## src/rtl/regfile_write_arbiter_pkg.sv

```systemverilog
// Shared register-file constants and the write-port sequencer state type.
package rf_pkg;
    localparam int XLEN       = 32;
    localparam int REG_ADDR_W = 5;
    localparam int NUM_REGS   = 32;

    typedef enum logic {
        CLEAR,
        RUN
    } rf_wb_state_t;
endpackage

```

## src/rtl/regfile_write_arbiter_if.sv

```systemverilog
// Writeback request bus (valid/ready per requester) plus the registered register-file write port.
interface regfile_write_arbiter_if #(
    parameter int NUM_REQ = 3
);
    import rf_pkg::*;

    logic [NUM_REQ-1:0]                 req_valid;
    logic [NUM_REQ-1:0][REG_ADDR_W-1:0] req_addr;
    logic [NUM_REQ-1:0][XLEN-1:0]       req_data;
    logic [NUM_REQ-1:0]                 req_ready;
    logic                               Reg_WRITE;
    logic [REG_ADDR_W-1:0]              WRITE_Addr;
    logic [XLEN-1:0]                    WRITE_Data;
    logic                               init_done;

    modport master (
        output req_valid, req_addr, req_data,
        input  req_ready, Reg_WRITE, WRITE_Addr, WRITE_Data, init_done
    );

    modport slave (
        input  req_valid, req_addr, req_data,
        output req_ready, Reg_WRITE, WRITE_Addr, WRITE_Data, init_done
    );
endinterface

```

## src/rtl/regfile_write_arbiter_rr_arbiter.sv

```systemverilog
// Combinational round-robin picker: lowest requesting index at or after ptr, wrapping mod N.
// Zero latency; no state, so fairness depends on the caller advancing ptr past each grant.
module rr_arbiter #(
    parameter int N     = 3,
    parameter int PTR_W = (N > 1) ? $clog2(N) : 1
) (
    input  logic [N-1:0]     req,
    input  logic [PTR_W-1:0] ptr,
    output logic [N-1:0]     gnt,
    output logic [PTR_W-1:0] gnt_idx
);
    int   idx;
    logic found;

    always_comb begin
        gnt     = '0;
        gnt_idx = '0;
        found   = 1'b0;
        idx     = 0;
        for (int k = 0; k < N; k++) begin
            idx = (int'(ptr) + k) % N;
            if (!found && req[idx]) begin
                gnt[idx] = 1'b1;
                gnt_idx  = PTR_W'(idx);
                found    = 1'b1;
            end
        end
    end
endmodule

```

## src/rtl/regfile_write_arbiter.sv

```systemverilog
// Owns the register-file write port: zero-fill sweep after reset, then round-robin writeback
// arbitration with a combinational ready and a 1-cycle registered write; x0 writes are swallowed.
module regfile_write_arbiter
    import rf_pkg::*;
#(
    parameter int NUM_REQ        = 3,
    parameter bit CLEAR_ON_RESET = 1'b1
) (
    input  logic                    clk,
    input  logic                    reset,
    regfile_write_arbiter_if.slave  bus
);
    localparam int PTR_W = (NUM_REQ > 1) ? $clog2(NUM_REQ) : 1;
    localparam logic [REG_ADDR_W-1:0] CLR_LAST = REG_ADDR_W'(NUM_REGS - 1);
    localparam rf_wb_state_t RESET_STATE = CLEAR_ON_RESET ? CLEAR : RUN;

    rf_wb_state_t          state, state_nxt;
    logic [REG_ADDR_W-1:0] clr_cnt;
    logic [PTR_W-1:0]      rr_ptr;
    logic [NUM_REQ-1:0]    arb_req;
    logic [NUM_REQ-1:0]    gnt;
    logic [PTR_W-1:0]      gnt_idx;
    logic                  any_gnt;

    logic                  wr_en;
    logic [REG_ADDR_W-1:0] wr_addr;
    logic [XLEN-1:0]       wr_data;
    logic                  done;

    // Requests are invisible to the arbiter while the sweep owns the port.
    assign arb_req = (state == RUN) ? bus.req_valid : '0;

    rr_arbiter #(
        .N     (NUM_REQ),
        .PTR_W (PTR_W)
    ) u_rr_arbiter (
        .req     (arb_req),
        .ptr     (rr_ptr),
        .gnt     (gnt),
        .gnt_idx (gnt_idx)
    );

    assign any_gnt       = |gnt;
    assign bus.req_ready = gnt;

    always_ff @(posedge clk or posedge reset) begin
        if (reset) begin
            state <= RESET_STATE;
        end else begin
            state <= state_nxt;
        end
    end

    always_comb begin
        state_nxt = state;
        if (state == CLEAR && clr_cnt == CLR_LAST) begin
            state_nxt = RUN;
        end
    end

    always_ff @(posedge clk or posedge reset) begin
        if (reset) begin
            wr_en   <= 1'b0;
            wr_addr <= '0;
            wr_data <= '0;
            done    <= !CLEAR_ON_RESET;
            clr_cnt <= '0;
            rr_ptr  <= '0;
        end else begin
            case (state)
                CLEAR: begin
                    wr_en   <= 1'b1;
                    wr_addr <= clr_cnt;
                    wr_data <= '0;
                    clr_cnt <= clr_cnt + 1'b1;
                    if (clr_cnt == CLR_LAST) begin
                        done <= 1'b1;
                    end
                end
                RUN: begin
                    if (any_gnt) begin
                        // x0 is hardwired zero: accept the request but never drive the enable.
                        wr_en   <= (bus.req_addr[gnt_idx] != '0);
                        wr_addr <= bus.req_addr[gnt_idx];
                        wr_data <= bus.req_data[gnt_idx];
                        rr_ptr  <= (gnt_idx == PTR_W'(NUM_REQ - 1)) ? '0 : gnt_idx + 1'b1;
                    end else begin
                        wr_en <= 1'b0;
                    end
                end
                default: wr_en <= 1'b0;
            endcase
        end
    end

    assign bus.Reg_WRITE  = wr_en;
    assign bus.WRITE_Addr = wr_addr;
    assign bus.WRITE_Data = wr_data;
    assign bus.init_done  = done;
endmodule

```

## src/flat_wrapper.sv

```systemverilog
// flat-port wrapper written by rule: the top's interface ports become plain ports
module regfile_write_arbiter_flat import rf_pkg::*;
#(
    parameter int NUM_REQ        = 3,
    parameter bit CLEAR_ON_RESET = 1'b1
)
  (clk, reset, bus_req_valid, bus_req_addr, bus_req_data, bus_req_ready, bus_Reg_WRITE, bus_WRITE_Addr, bus_WRITE_Data, bus_init_done);
  regfile_write_arbiter_if #(.NUM_REQ(NUM_REQ)) bus_i ();
  input  logic clk;
  input  logic reset;
  input wire logic [$bits(bus_i.req_valid)-1:0] bus_req_valid;
  input wire logic [$bits(bus_i.req_addr)-1:0] bus_req_addr;
  input wire logic [$bits(bus_i.req_data)-1:0] bus_req_data;
  output wire logic [$bits(bus_i.req_ready)-1:0] bus_req_ready;
  output wire logic [$bits(bus_i.Reg_WRITE)-1:0] bus_Reg_WRITE;
  output wire logic [$bits(bus_i.WRITE_Addr)-1:0] bus_WRITE_Addr;
  output wire logic [$bits(bus_i.WRITE_Data)-1:0] bus_WRITE_Data;
  output wire logic [$bits(bus_i.init_done)-1:0] bus_init_done;
  assign bus_i.req_valid = bus_req_valid;
  assign bus_i.req_addr = bus_req_addr;
  assign bus_i.req_data = bus_req_data;
  assign bus_req_ready = bus_i.req_ready;
  assign bus_Reg_WRITE = bus_i.Reg_WRITE;
  assign bus_WRITE_Addr = bus_i.WRITE_Addr;
  assign bus_WRITE_Data = bus_i.WRITE_Data;
  assign bus_init_done = bus_i.init_done;
  regfile_write_arbiter #(.NUM_REQ(NUM_REQ), .CLEAR_ON_RESET(CLEAR_ON_RESET)) u_core (.clk(clk), .reset(reset), .bus(bus_i));
endmodule
```

## config.mk

```make
export PLATFORM = ihp-sg13g2
export DESIGN_NAME = regfile_write_arbiter_flat
export DESIGN_NICKNAME = d
export VERILOG_FILES = /design/src/rtl/regfile_write_arbiter_pkg.sv /design/src/rtl/regfile_write_arbiter_if.sv /design/src/rtl/regfile_write_arbiter_rr_arbiter.sv /design/src/rtl/regfile_write_arbiter.sv /design/src/flat_wrapper.sv
export SDC_FILE = /design/constraint.sdc
export NUM_CORES = 1
export LEC_CHECK = 0
export ABC_AREA = 1
export BUFFER_PORTS_ARGS = -buffer_cell sg13g2_buf_1
export CAP_MARGIN = 0
export CORE_MARGIN = 25
export CORE_UTILIZATION = 31
export DETAILED_ROUTE_END_ITERATION = 12
export PLACE_DENSITY_LB_ADDON = 0.25
export SLEW_MARGIN = 20
export SYNTH_ARGS = -nofsm -noshare
export SYNTH_HDL_FRONTEND = slang
export SYNTH_SLANG_ARGS = --single-unit
```

## constraint.sdc

```tcl
create_clock -name clk -period 2.31 [get_ports clk]
set_input_delay 0.462 -clock clk [delete_from_list [all_inputs] [get_ports clk]]
set_output_delay 0.462 -clock clk [all_outputs]
set_load 0.01 [all_outputs]
```

Word-level counts from Yosys, hierarchy flattened
Index checks and enable logic that the tools add are counted.
{"block": "classes", "n_mux": 35, "bitwise": 3, "add_sub_neg": 4, "div_mod_pow": 3, "n_lt_le_gt_ge": 7, "n_shift": 0, "multipliers": 0, "reduce_logical": 12, "n_eq_ne": 3}
{"cell": "$ge A32 B1 Y1 const B", "n": 3}
{"cell": "$lt A32 B4 Y1 const B", "n": 3}
{"cell": "$bmux W32 S2", "n": 1}
{"cell": "$mod A32 B3 Y32 const B", "n": 2}
{"cell": "$mux W32", "n": 2}
{"cell": "$pmux W32 S2", "n": 1}
{"cell": "$mod A3 B3 Y32 const B", "n": 1}
{"cell": "$mux W1", "n": 12}
{"cell": "$mux W3", "n": 4}
{"cell": "$bmux W5 S2", "n": 1}
{"cell": "$mux W5", "n": 2}
{"cell": "$pmux W5 S2", "n": 1}
{"cell": "$mux W2", "n": 4}
{"cell": "$bmux W1 S2", "n": 3}
{"cell": "$demux W1 S2", "n": 3}
{"cell": "$logic_and A1 B1 Y1", "n": 6}
{"cell": "$or A3 B3 Y3", "n": 2}
{"cell": "$add A5 B1 Y5 const B", "n": 1}
{"cell": "$eq A5 B5 Y1 const B", "n": 1}
{"cell": "$reduce_bool A5 Y1", "n": 1}
{"cell": "$reduce_and A2 Y1", "n": 2}
{"cell": "$add A2 B1 Y3 const B", "n": 1}
{"cell": "$add A2 B2 Y3 const B", "n": 1}
{"cell": "$lt A2 B3 Y1 const B", "n": 1}
{"cell": "7 further kinds", "n": 8}
{"block": "word_totals", "mem_count": 0, "latchBits": 0, "ff_bits": 47, "input_bits": 116, "out_inout_bits": 42, "ram_bits": 0, "wordCells": 74, "romBits": 0}

Longest topological paths before layout
Gate-level depths: netlist of run 1.
{"block": "depth", "ltp_word": 16, "ltp_mapped": 16, "mapped_depth_nobuf": 16}

Hierarchy
From an unflattened synthesis of run 1, not the netlist that was laid out.
{"block": "unflattened", "hier_cells": 331, "area_unflattened_um2": 4860.3}
{"mod": "regfile_write_arbiter", "area_each_um2": 4479.3, "instances": 1, "cells_per_inst": 285, "seq_area_each_um2": 2253.5}
{"mod": "rr_arbiter", "area_each_um2": 381.0, "instances": 1, "cells_per_inst": 46, "seq_area_each_um2": 0.0}

Worst setup path before layout of run 1
OpenSTA, ideal clock, no wires.
{"block": "synth_timing", "path_kind": "input-to-output", "start": "in bus_req_valid[0]", "end": "out bus_req_ready[2]", "arrival_time_ns": 1.313, "path_stages": 10, "path_slack_ns": 0.535, "n_path_buf": 1, "t_required_ns": 1.848, "cell_sequence": "nand2_1 > nor2_1 > nor2_1 > nand2_1 > nor2_1 > nand2_1 > nor2_1 > nor2_2 > inv_1 > buf_1"}
{"block": "synth_via", "elab_chain_cells": 11, "elab_cells_between_ends": 21, "classes_between": "mux (15); bitwise (2); reduce/logical (4)"}
{"item": "from (decl)", "line": "flat_wrapper.sv:11", "rtl": "input wire logic [$bits(bus_i.req_valid)-1:0] bus_req_valid;"}
{"item": "$mux W3 *", "line": "regfile_write_arbiter.sv:31", "rtl": "assign arb_req = (state == RUN) ? bus.req_valid : '0;"}
{"item": "$bmux W1 S2", "line": "regfile_write_arbiter_rr_arbiter.sv:22", "rtl": "if (!found && req[idx]) begin"}
{"item": "$mux W1 (implied by the code) (2 in series)", "line": "regfile_write_arbiter_rr_arbiter.sv:22"}
{"item": "$mux W1", "line": "regfile_write_arbiter_rr_arbiter.sv:22"}
{"item": "$logic_not A1 Y1", "line": "regfile_write_arbiter_rr_arbiter.sv:22"}
{"item": "$logic_and A1 B1 Y1", "line": "regfile_write_arbiter_rr_arbiter.sv:22"}
{"item": "$mux W1", "line": "regfile_write_arbiter_rr_arbiter.sv:22"}
{"item": "$logic_not A1 Y1", "line": "regfile_write_arbiter_rr_arbiter.sv:22"}
{"item": "$logic_and A1 B1 Y1", "line": "regfile_write_arbiter_rr_arbiter.sv:22"}
{"item": "$mux W3 *", "line": "regfile_write_arbiter_rr_arbiter.sv:22"}
{"item": "to (decl)", "line": "flat_wrapper.sv:14", "rtl": "output wire logic [$bits(bus_i.req_ready)-1:0] bus_req_ready;"}
Mark *: on every way between the ends. The rest lies on a longest branch, timed or not. The select of a mux whose other input is x is not followed.

Worst setup path after layout of run 1
{"block": "layout_timing", "start": "reg u_core.rr_ptr[1]", "end": "out bus_req_ready[1]"}
{"block": "layout_via", "elab_chain_cells": 11, "elab_cells_between_ends": 40, "classes_between": "add/sub (2); div (3); order compare (6); mux (20); bitwise (2); reduce/logical (7)"}
{"item": "from (decl)", "line": "regfile_write_arbiter.sv:19", "rtl": "logic [PTR_W-1:0] rr_ptr;"}
{"item": "from (signal assigned)", "line": "regfile_write_arbiter.sv:86", "rtl": "rr_ptr <= (gnt_idx == PTR_W'(NUM_REQ - 1)) ? '0 : gnt_idx + 1'b1;"}
{"item": "branches (longest 10 deep; another with $mod A32 B3 Y32)"}
{"item": "$mux W3 *", "line": "regfile_write_arbiter_rr_arbiter.sv:22"}
Mark *: on every way between the ends. The select of a mux whose other input is x is not followed.

==> reports/results.txt, run 1 <==
Status: finished, final reports clean
Share of layout cells above drive strength 1: 0.03209
IO Pins: 158
Syn. warnings: 1
Max-Cap Viols: 0
Final setup violation count: 0
Max-fanout violation count: 0
Worst-path maximum fanout: 8
CP Class: register to output pin
DRT iter0 DRCs: 126
Vias in the first global route: 3308
CP startpoint: u_core.rr_ptr[1]
Ant diodes: 0
Synth Net Count: 520
Die outline height: 178.2 um
Req. time, crit path: 1.85 ns
RePlAce Congestion: 0.5971
Die area: 31770 um^2
CTS root buffer: buf_4
Area contributors post-synth: dfrbpq_1, inv_1, nand2_1
Clock Skews: 0.004858 ns
Worst setup EP type: output pin
Sequential area share after synthesis: 0.4421
Slew headroom: 0.8877
DPL Wire Length: 13560 um
Final Cycle Share: 0.8841
Post-CTS sizing: 0
Post-synth top cells: inv_1, nand2_1, dfrbpq_1
Hold_sp: u_core.bus.WRITE_Data[16]
CTS max path bufs: 2
CTS tree: done
GRT Overall Usage: 0.06524
GRT overflow: 0
Syn-to-layout area delta: 27.94%
Hold_buf cts: 0
Layout Nets: 708
Clock slew at reported path FFs: 0.05 ns
Initial antenna violation count: 0
Fin Setup TNS: 0 ns
Die W: 178.2 um
Post-CTS setup buffers: 0
Core box area: 15930 um^2
Synth Register Bits: 46
Primary FF master, synth: dfrbpq_1
Worst Tran Pin Value: 0.2815 ns
Shortest period the worst path allows: 2.042 ns
Vias post-DR: 3076
Max Fclk: 489.7 MHz
DR WL/cell: 26.28 um
Worst reg2reg startpoint: u_core.state
Post-synth top area cell: dfrbpq_1
Mapped cell area: 5098 um^2
H-tree levels: 3
CP startpoint kind: register
IO buf count: 157
Rows: 33
Final hold viol count: 0
Slew Limit Fails: 0
Tap Cells: 0
Fill cells: 1080
CTS Sinks: 46
Drt drc: 0
Synth Instances: 404
Largest net degree at the start of global routing: 9
First-pass GRT wire length: 22770 um
Detailed Route WL: 15560 um
Starting density of the core: 0.3201
Total CTS buffers: 9
Distinct cell type count after synthesis: 22
Worst skew pair latency: 0.23 ns
Avg Inst Size Synth: 12.62 um^2
Post-DRT Antenna Nets: 0
Yosys top cell area share: 0.4421
HP Class: register to register
1st-pass router iterations: 4
RSZ-0062 raised after global routing: false
Vias/cell: 5.196
Worst path arrival time: 1.58 ns
Most common cell in the netlist: inv_1
[final cells by class]
type,count,area (um^2),area share
Timing Repair Buffer,193,1410,0.2161
Clock buffer,9,130.6,0.02003
Inverter,94,518.9,0.07955
Clock inverter,2,10.89,0.001669
Sequential cell,46,2253,0.3455
Multi-Input combinational cell,248,2199,0.3371
[metal layers]
metal   routed length, um  GRT usage
Metal2               7307     0.1437
Metal3               8071     0.1193
Metal4                179          0
Metal5                  0          0
[state kept, by name, summed over array words and instances (netlist names)]
register,flops
u_core.bus.WRITE_Addr,5
u_core.clr_cnt,5
u_core.bus.WRITE_Data,32
u_core.rr_ptr,2
u_core.bus.Reg_WRITE,1
u_core.state,1
[cell usage in the layout, fill, tap and decap left out, types with 2 or more instances in the layout]
master	Yosys	final
xnor2_1	4	4
nand2_1	55	55
nand2b_1	27	27
nand3_1	31	31
nor3_1	2	2
buf_4	1	10
nor2_1	38	38
nand3b_1	2	2
a22oi_1	35	35
buf_1	13	191
xor2_1	2	2
nor2b_1	4	4
inv_1	92	94
nor2_2	3	3
a21oi_1	3	3
dfrbpq_1	46	46
nand2_2	3	3
o21ai_1	38	38
[worst paths after layout]
check | slack [ns] | end | cells after the start
setup reg to reg | 0.34 | u_core.bus.WRITE_Data[31] | 15
max in group asynchronous | 1.24 | u_core.bus.WRITE_Addr[3] | 4
hold / removal | 0.29 | u_core.bus.WRITE_Data[16] | 2
hold reg to reg | 0.29 | u_core.bus.WRITE_Data[16] | 2
setup / recovery | 0.27 | bus_req_ready[1] | 10
min in group asynchronous | 0.53 | u_core.bus.WRITE_Data[29] | 2
[per-stage QoR]
step	setup WS, ns	cell area (um^2)	cells	utilization	hold WS [ns]
5_1_grt	0.01170	6523	592	0.4095	0.3100
2_1_floorplan	0.5349	5098	404	-	0.2661
4_1_cts	0.2458	6523	592	0.4095	0.2965
6_report	0.2678	6523	592	0.4095	0.2924
3_3_place_gp	0.2713	6381	581	0.4007	0.2759
3_5_place_dp	0.1210	6381	581	0.4007	0.2822
[cells by family (layout without fill, tap and decap cells)]
kind of cell	after synthesis	count (layout)	synth area share
buf+inv	110	298	0.1267
compound gates	77	77	0.1500
simple gates	165	165	0.2641
xor+xnor	6	6	0.01709
flops	46	46	0.4421
[critical path, stage by stage (launching register included)]
cell and delay, ns:
dfrbpq_1 0.22, inv_1 0.07, nand2_1 0.15, nand2_1 0.10, nor2_1 0.05, nor2_1 0.16
nand2_1 0.12, nor2b_1 0.07, nor2b_1 0.05, nand2_1 0.17, buf_1 0.17
Power of run 1 is not shown: default switching activity piles up to over one toggle a cycle in this logic, so the estimate is an artifact.
==> run 2: changes to the inputs <==
Settings changed: CORE_UTILIZATION 31 to 48, CTS_BUF_LIST from default to sg13g2_buf_16.
==> reports/results.txt, run 2 (same netlist as run 1, synthesis figures left out) <==
Status: finished, final reports clean
Vias/cell: 5.200 (about the same)
DR WL/cell: 25.07 um (-4.6%)
CP startpoint kind: input pin
Setup ws final: 0.1948 ns (-0.07302 ns)
CP delay by family, top: simple AND/OR/NAND/NOR gates
CP Class: input pin to output pin
R2R Path End: u_core.bus.WRITE_Data[1]
GRT overflow: 0 (unchanged)
1st-pass router iterations: 4 (unchanged)
Worst-case reg-to-reg path depth: 16 (+1)
Clock slew at reported path FFs: 0.02 ns (-0.03 ns)
Max-Cap Viols: 0 (unchanged)
Final setup violation count: 0 (unchanged)
Final hold viol count: 0 (unchanged)
Crit-path cells: buf_1 > nand2_1 > nor2_1 > nor2_1 > nand2_1 > nor2_1 > nand2_1 > nor2_1 > nor2_2 > buf_1 > inv_2 > buf_1
DRT iter0 DRCs: 214 (+70%)
Fill cells: 535 (-50%)
Final Cycle Share: 0.9157 (+0.03161)
Fin Setup TNS: 0 ns (unchanged)
Commonest non-fill, non-tap cell in the layout: buf_1
IO Pins: 158 (unchanged)
H-tree levels: 3 (unchanged)
CTS root buffer: buf_16
Buf/Inv on CP: 4 (+2)
First-pass GRT wire length: 22100 um (-2.9%)
Req. time, crit path: 1.85 ns (about the same)
Max-fanout violation count: 0 (unchanged)
Starting density of the core: 0.5074 (+0.1873)
Rows: 26 (-21%)
IO buf count: 157 (unchanged)
Hold slack: 0.2841 ns (-0.008280 ns)
Clock Skews: 0.003896 ns (-0.0009617 ns)
Largest net degree at the start of global routing: 9 (unchanged)
Initial antenna violation count: 0 (unchanged)
RSZ-0062 raised after global routing: false
Hold Path Sink: u_core.bus.WRITE_Data[5]
Share of layout cells above drive strength 1: 0.03215 (+0.00005431)
GRT Overall Usage: 0.08507 (+0.01983)
Max Fclk: 472.8 MHz (-3.5%)
RePlAce Congestion: 0.6183 (+3.6%)
Drt drc: 0 (unchanged)
Die outline height: 153.1 um (-14%)
Worst setup EP type: output pin
Total CTS buffers: 9 (unchanged)
Worst-path maximum fanout: 8 (unchanged)
Worst reg2reg startpoint: u_core.rr_ptr[1]
Worst path arrival time: 1.65 ns (+0.07 ns)
CTS max path bufs: 2 (unchanged)
Most used cell, CP: nor2_1
Worst Tran Pin Value: 0.2498 ns (-0.03172 ns)
Slew headroom: 0.9004 (+0.01265)
Largest register FFs: 32 (unchanged)
Shortest period the worst path allows: 2.115 ns (+0.07302 ns)
CTS tree: done
Hold_sp: u_core.bus.WRITE_Data[5]
Tap Cells: 0 (unchanged)
DPL Wire Length: 12760 um (-5.9%)
Core box area: 10050 um^2 (-37%)
Reg-to-reg setup timing slack: 0.26 ns (-0.08 ns)
Most frequent cells in the layout: buf_1, inv_1, nand2_1
Worst skew pair latency: 0.16 ns (-0.07 ns)
Vias in the first global route: 3240 (-2.1%)
Crit-path max cell delay: 0.15 ns (-0.07 ns)
Die W: 153.1 um (-14%)
Slew Limit Fails: 0 (unchanged)
Post-DRT Antenna Nets: 0 (unchanged)
Ant diodes: 0 (unchanged)
Detailed Route WL: 14820 um (-4.8%)
WHS Path Cells: 2 (unchanged)
Vias post-DR: 3073 (-0.098%)
Critical path's slowest cell: nand2_1
Syn-to-layout area delta: 33.13%
Pre-CTS WS: 0.1240 ns (+0.002970 ns)
HP Class: register to register
CTS Sinks: 46 (unchanged)
Die area: 23430 um^2 (-26%)
Layout Nets: 707 (-0.14%)
[run 2: cell count changes in the layout (fill, tap and decap cells not counted), sizes merged]
cell  delta
buf      -1
[run 2: final cells by class]
type | count | area [um^2] | area share
multi-input cells | 248 | 2199 | 0.3240
flip-flops and latches | 46 | 2253 | 0.3320
inverters | 94 | 520.7 | 0.07672
clock inverters | 2 | 10.89 | 0.001604
repair buffers | 192 | 1395 | 0.2056
clock buffers | 9 | 408.2 | 0.06014
[run 2: worst reg2reg max path, stage by stage, from the launching register on]
cell and delay [ns]:
dfrbpq_1 0.24, inv_1 0.08, nand2_1 0.11, nand2_1 0.11
nor2_1 0.09, nor2_1 0.10, nand3_1 0.05, nand2_1 0.08
nor2_2 0.09, nand2_2 0.10, inv_2 0.10, nand2_2 0.14
nor2_2 0.20, buf_2 0.16, buf_1 0.14, nand2_1 0.08
o21ai_1 0.05
[run 2: metal layers]
metal / global-route usage / vias up / routed length, um
Metal5: 0 / - / 3
Metal4: 0 / 2 / 183
Metal3: 0.1502 / 58 / 7463
Metal2: 0.1944 / 1334 / 7166
Metal1: - / 1679 / -
[run 2: timing repair]
| item | 4_1_cts | 5_1_grt |
|---|---|---|
| hold buffers | 0 | 0 |
| gates resized for setup | 0 | 1 |
| endpoints found under the setup margin | 0 | 1 |
| setup buffers | 0 | 0 |
[run 2: through the flow]
| step | area [um^2] | instances | utilization |
|---|---|---|---|
| 2_1_floorplan | 5098 | 404 | - |
| 3_3_place_gp | 6367 | 580 | 0.6336 |
| 3_5_place_dp | 6367 | 580 | 0.6336 |
| 4_1_cts | 6786 | 591 | 0.6753 |
| 5_1_grt | 6788 | 591 | 0.6755 |
| 6_report | 6788 | 591 | 0.6755 |
[run 2: worst max path at each step]
stage	cells past startpoint	slack, ns	to	from
CTS	12	0.12	bus_req_ready[2]	bus_req_valid[0]
finish	12	0.19	bus_req_ready[2]	bus_req_valid[0]
global route	12	0.05	bus_req_ready[2]	u_core.rr_ptr[1]
floorplan	10	0.53	bus_req_ready[2]	bus_req_valid[0]
detailed placement	12	0.12	bus_req_ready[2]	bus_req_valid[0]
global placement	12	0.20	bus_req_ready[2]	bus_req_valid[0]
Power of run 2 is left out for the same reason.
==> run 3: changes to the inputs <==
--- a/config.mk
+++ b/config.mk
@@ -7,3 +7,2 @@
 export LEC_CHECK = 0
-export ABC_AREA = 1
 export BUFFER_PORTS_ARGS = -buffer_cell sg13g2_buf_1
@@ -11,3 +10,3 @@
 export CORE_MARGIN = 25
-export CORE_UTILIZATION = 48
+export CORE_UTILIZATION = 47
 export CTS_BUF_LIST = sg13g2_buf_16
==> constraint.sdc (replaced) <==
create_clock -name clk -period 2.31 [get_ports clk]
set_input_delay 0.1155 -clock clk [delete_from_list [all_inputs] [get_ports clk]]
set_output_delay 0.1155 -clock clk [all_outputs]
set_load 0.01 [all_outputs]
==> reports/results.txt, run 3 <==
Syn. warnings: 1 (unchanged)
Post-DRT Antenna Nets: 0 (unchanged)
Distinct cell type count after synthesis: 26 (+18%)
CTS Sinks: 46 (unchanged)
DR WL/cell: 26.33 um (+5.0%)
Fin Setup TNS: 0 ns (unchanged)
Post-synth top area cell: dfrbpq_1
Clock Skews: 0.001191 ns (-0.002705 ns)
Max-Cap Viols: 0 (unchanged)
Hold slack: 0.1750 ns (-0.1091 ns)
CP Class: register to register
Yosys top cell area share: 0.4603 (+0.01818)
RSZ-0062 raised after global routing: false
Initial antenna violation count: 0 (unchanged)
Total power: 2.427 mW
Post-CTS sizing: 0 (unchanged)
Metal3 routed WL: 5766 um (-23%)
Cell Pwr Density: 376.3 nW/um^2
Crit-path cells: a21oi_1 > nor2_1 > nand2b_1 > buf_1 > nand2b_1 > buf_1 > buf_1 > o21ai_1 > o21ai_1
Post-CTS setup buffers: 0 (unchanged)
Req. time, crit path: 2.34 ns (+0.49 ns)
Total CTS buffers: 9 (unchanged)
DRT iter0 DRCs: 180 (-16%)
Status: finished, final reports clean
IO Pins: 158 (unchanged)
Worst reg2reg startpoint: u_core.rr_ptr[1]
VDD IR max: 0.005638 V
Vias/cell: 5.643 (+8.5%)
RePlAce Congestion: 0.5965 (-3.5%)
Rows: 26 (unchanged)
IO buf count: 157 (unchanged)
First-pass GRT wire length: 20530 um (-7.1%)
Critical path's slowest cell: nand2b_1
Final cell count without fillers: 526 (-11%)
Primary FF master, synth: dfrbpq_1
CP startpoint: u_core.rr_ptr[1]
Max Fclk: 610.4 MHz (+29%)
CP startpoint kind: register
Placed Instances: 515 (-11%)
Synth Instances: 343 (-15%)
Ant diodes: 0 (unchanged)
HP Class: input pin to asynchronous set/reset pin
Avg Inst Size Synth: 14.28 um^2 (+13%)
Final hold viol count: 0 (unchanged)
Vias post-DR: 2968 (-3.4%)
Vias in the first global route: 2909 (-10%)
Starting density of the core: 0.4920 (-0.01542)
Metal4 WL: 390 um (+110%)
Layout Nets: 642 (-9.2%)
Die area: 23130 um^2 (-1.3%)
Die W: 152.1 um (-0.64%)
Slew headroom: 0.7951 (-0.1053)
Wl on Metal2: 7691 um (+7.3%)
GRT Overall Usage: 0.07954 (-0.005533)
CTS root buffer: buf_16
Mapped cell area: 4897 um^2 (-4.0%)
Commonest non-fill, non-tap cell in the layout: buf_1
Synth Net Count: 459 (-12%)
Sequential area share after synthesis: 0.4603 (+0.01818)
Core box area: 9954 um^2 (-0.94%)
Most common cell in the netlist: o21ai_1
Slew Limit Fails: 0 (unchanged)
Leakage: 250.3 nW
Worst skew pair latency: 0.16 ns (about the same)
Hold_buf cts: 0 (unchanged)
Drt drc: 0 (unchanged)
Area contributors post-synth: dfrbpq_1, o21ai_1, inv_1
Syn-to-layout area delta: 31.68%
DPL Wire Length: 12080 um (-5.4%)
Largest net degree at the start of global routing: 9 (unchanged)
Worst Tran Pin Value: 0.5138 ns (+0.2640 ns)
Final Cycle Share: 0.7092 (-0.2064)
Top Layer Used: Metal4
CTS tree: done
Clock slew at reported path FFs: 0.02 ns (about the same)
CTS max path bufs: 2 (unchanged)
Synth Register Bits: 46 (unchanged)
H-tree levels: 3 (unchanged)
Shortest period the worst path allows: 1.638 ns (-0.4769 ns)
Fill cells: 553 (+3.4%)
GRT overflow: 0 (unchanged)
1st-pass router iterations: 4 (unchanged)
Final setup violation count: 0 (unchanged)
Most used cell, CP: buf_1
Detailed Route WL: 13850 um (-6.5%)
Fin util: 0.6478 (-0.02768)
Most frequent cells in the layout: buf_1, o21ai_1, inv_1
Worst path arrival time: 1.67 ns (+0.02 ns)
Max-fanout violation count: 0 (unchanged)
Post-synth top cells: o21ai_1, inv_1, dfrbpq_1
Die outline height: 152.1 um (-0.64%)
Worst-path maximum fanout: 8 (unchanged)
Largest register FFs: 32 (unchanged)
Share of layout cells above drive strength 1: 0.02281 (-0.009335)
Crit-path max cell delay: 0.27 ns (+0.12 ns)
Tap Cells: 0 (unchanged)
Worst setup EP type: register
run 3: cell count changes after synthesis, sizes merged, moves of 9 or more:
cell | before | now
nand2 | 58 | 15
nor2 | 41 | 4
o21ai | 38 | 73
inv | 94 | 71
nand2b | 27 | 9
a21oi | 3 | 14
buf | 16 | 25
run 3: worst paths after layout:
path	cells past startpoint	slack (ns)	endpoint
min	2	0.17	u_core.bus.WRITE_Data[5]
min reg2reg	2	0.28	u_core.bus.WRITE_Data[10]
max	9	0.67	u_core.bus.WRITE_Data[23]
min in group clk	3	0.18	u_core.bus.WRITE_Data[11]
max reg2reg	9	0.67	u_core.bus.WRITE_Data[23]
max in group asynchronous	5	1.37	u_core.clr_cnt[3]
run 3: area by class of cell:
class / count / area [um^2] / share of cell area
clock buffer: 9 / 408.2 / 0.06331
clock inverter: 2 / 10.89 / 0.001688
inverter: 71 / 391.9 / 0.06078
multi-input combinational: 201 / 1954 / 0.3030
sequential: 46 / 2253 / 0.3495
timing repair buffer: 197 / 1430 / 0.2217
run 3: through the flow:
step / setup WS [ns] / area [um^2]
after CTS: 0.6653 / 6448
after global placement: 0.7442 / 6029
after global routing: 0.4667 / 6448
final: 0.6717 / 6448
after detailed placement: 0.6807 / 6029
after floorplan: 1.183 / 4897
run 3: critical path, delay by kind of cell, from the launching register on:
kind	cells	cell delay (ns)
compound gates	3	0.29
flops	1	0.25
buf+inv	3	0.55
simple gates	3	0.43
run 3: kinds of logic (layout without fill, tap and decap cells):
family,after synthesis,after routing,share of synthesized area
buf+inv,96,279,0.1408
mux,5,5,0.01853
simple gates,68,68,0.1219
flops,46,46,0.4603
compound gates,123,123,0.2436
xor+xnor,5,5,0.01482
run 3: metal layers:
layer / track usage / vias to the layer above
Metal3: 0.1166 / 91
Metal2: 0.2119 / 1321
Metal5: 0 / -
Metal4: 0.0005789 / 0
Metal1: - / 1556
run 3: where the power goes:
| part | total, mW | internal [mW] | switching (mW) |
|---|---|---|---|
| Clock | 0.805 | 0.568 | 0.237 |
| Sequential | 1.25 | 1.21 | 0.0393 |
| Combinational | 0.377 | 0.156 | 0.221 |
Power figures use the tool's default switching activity.
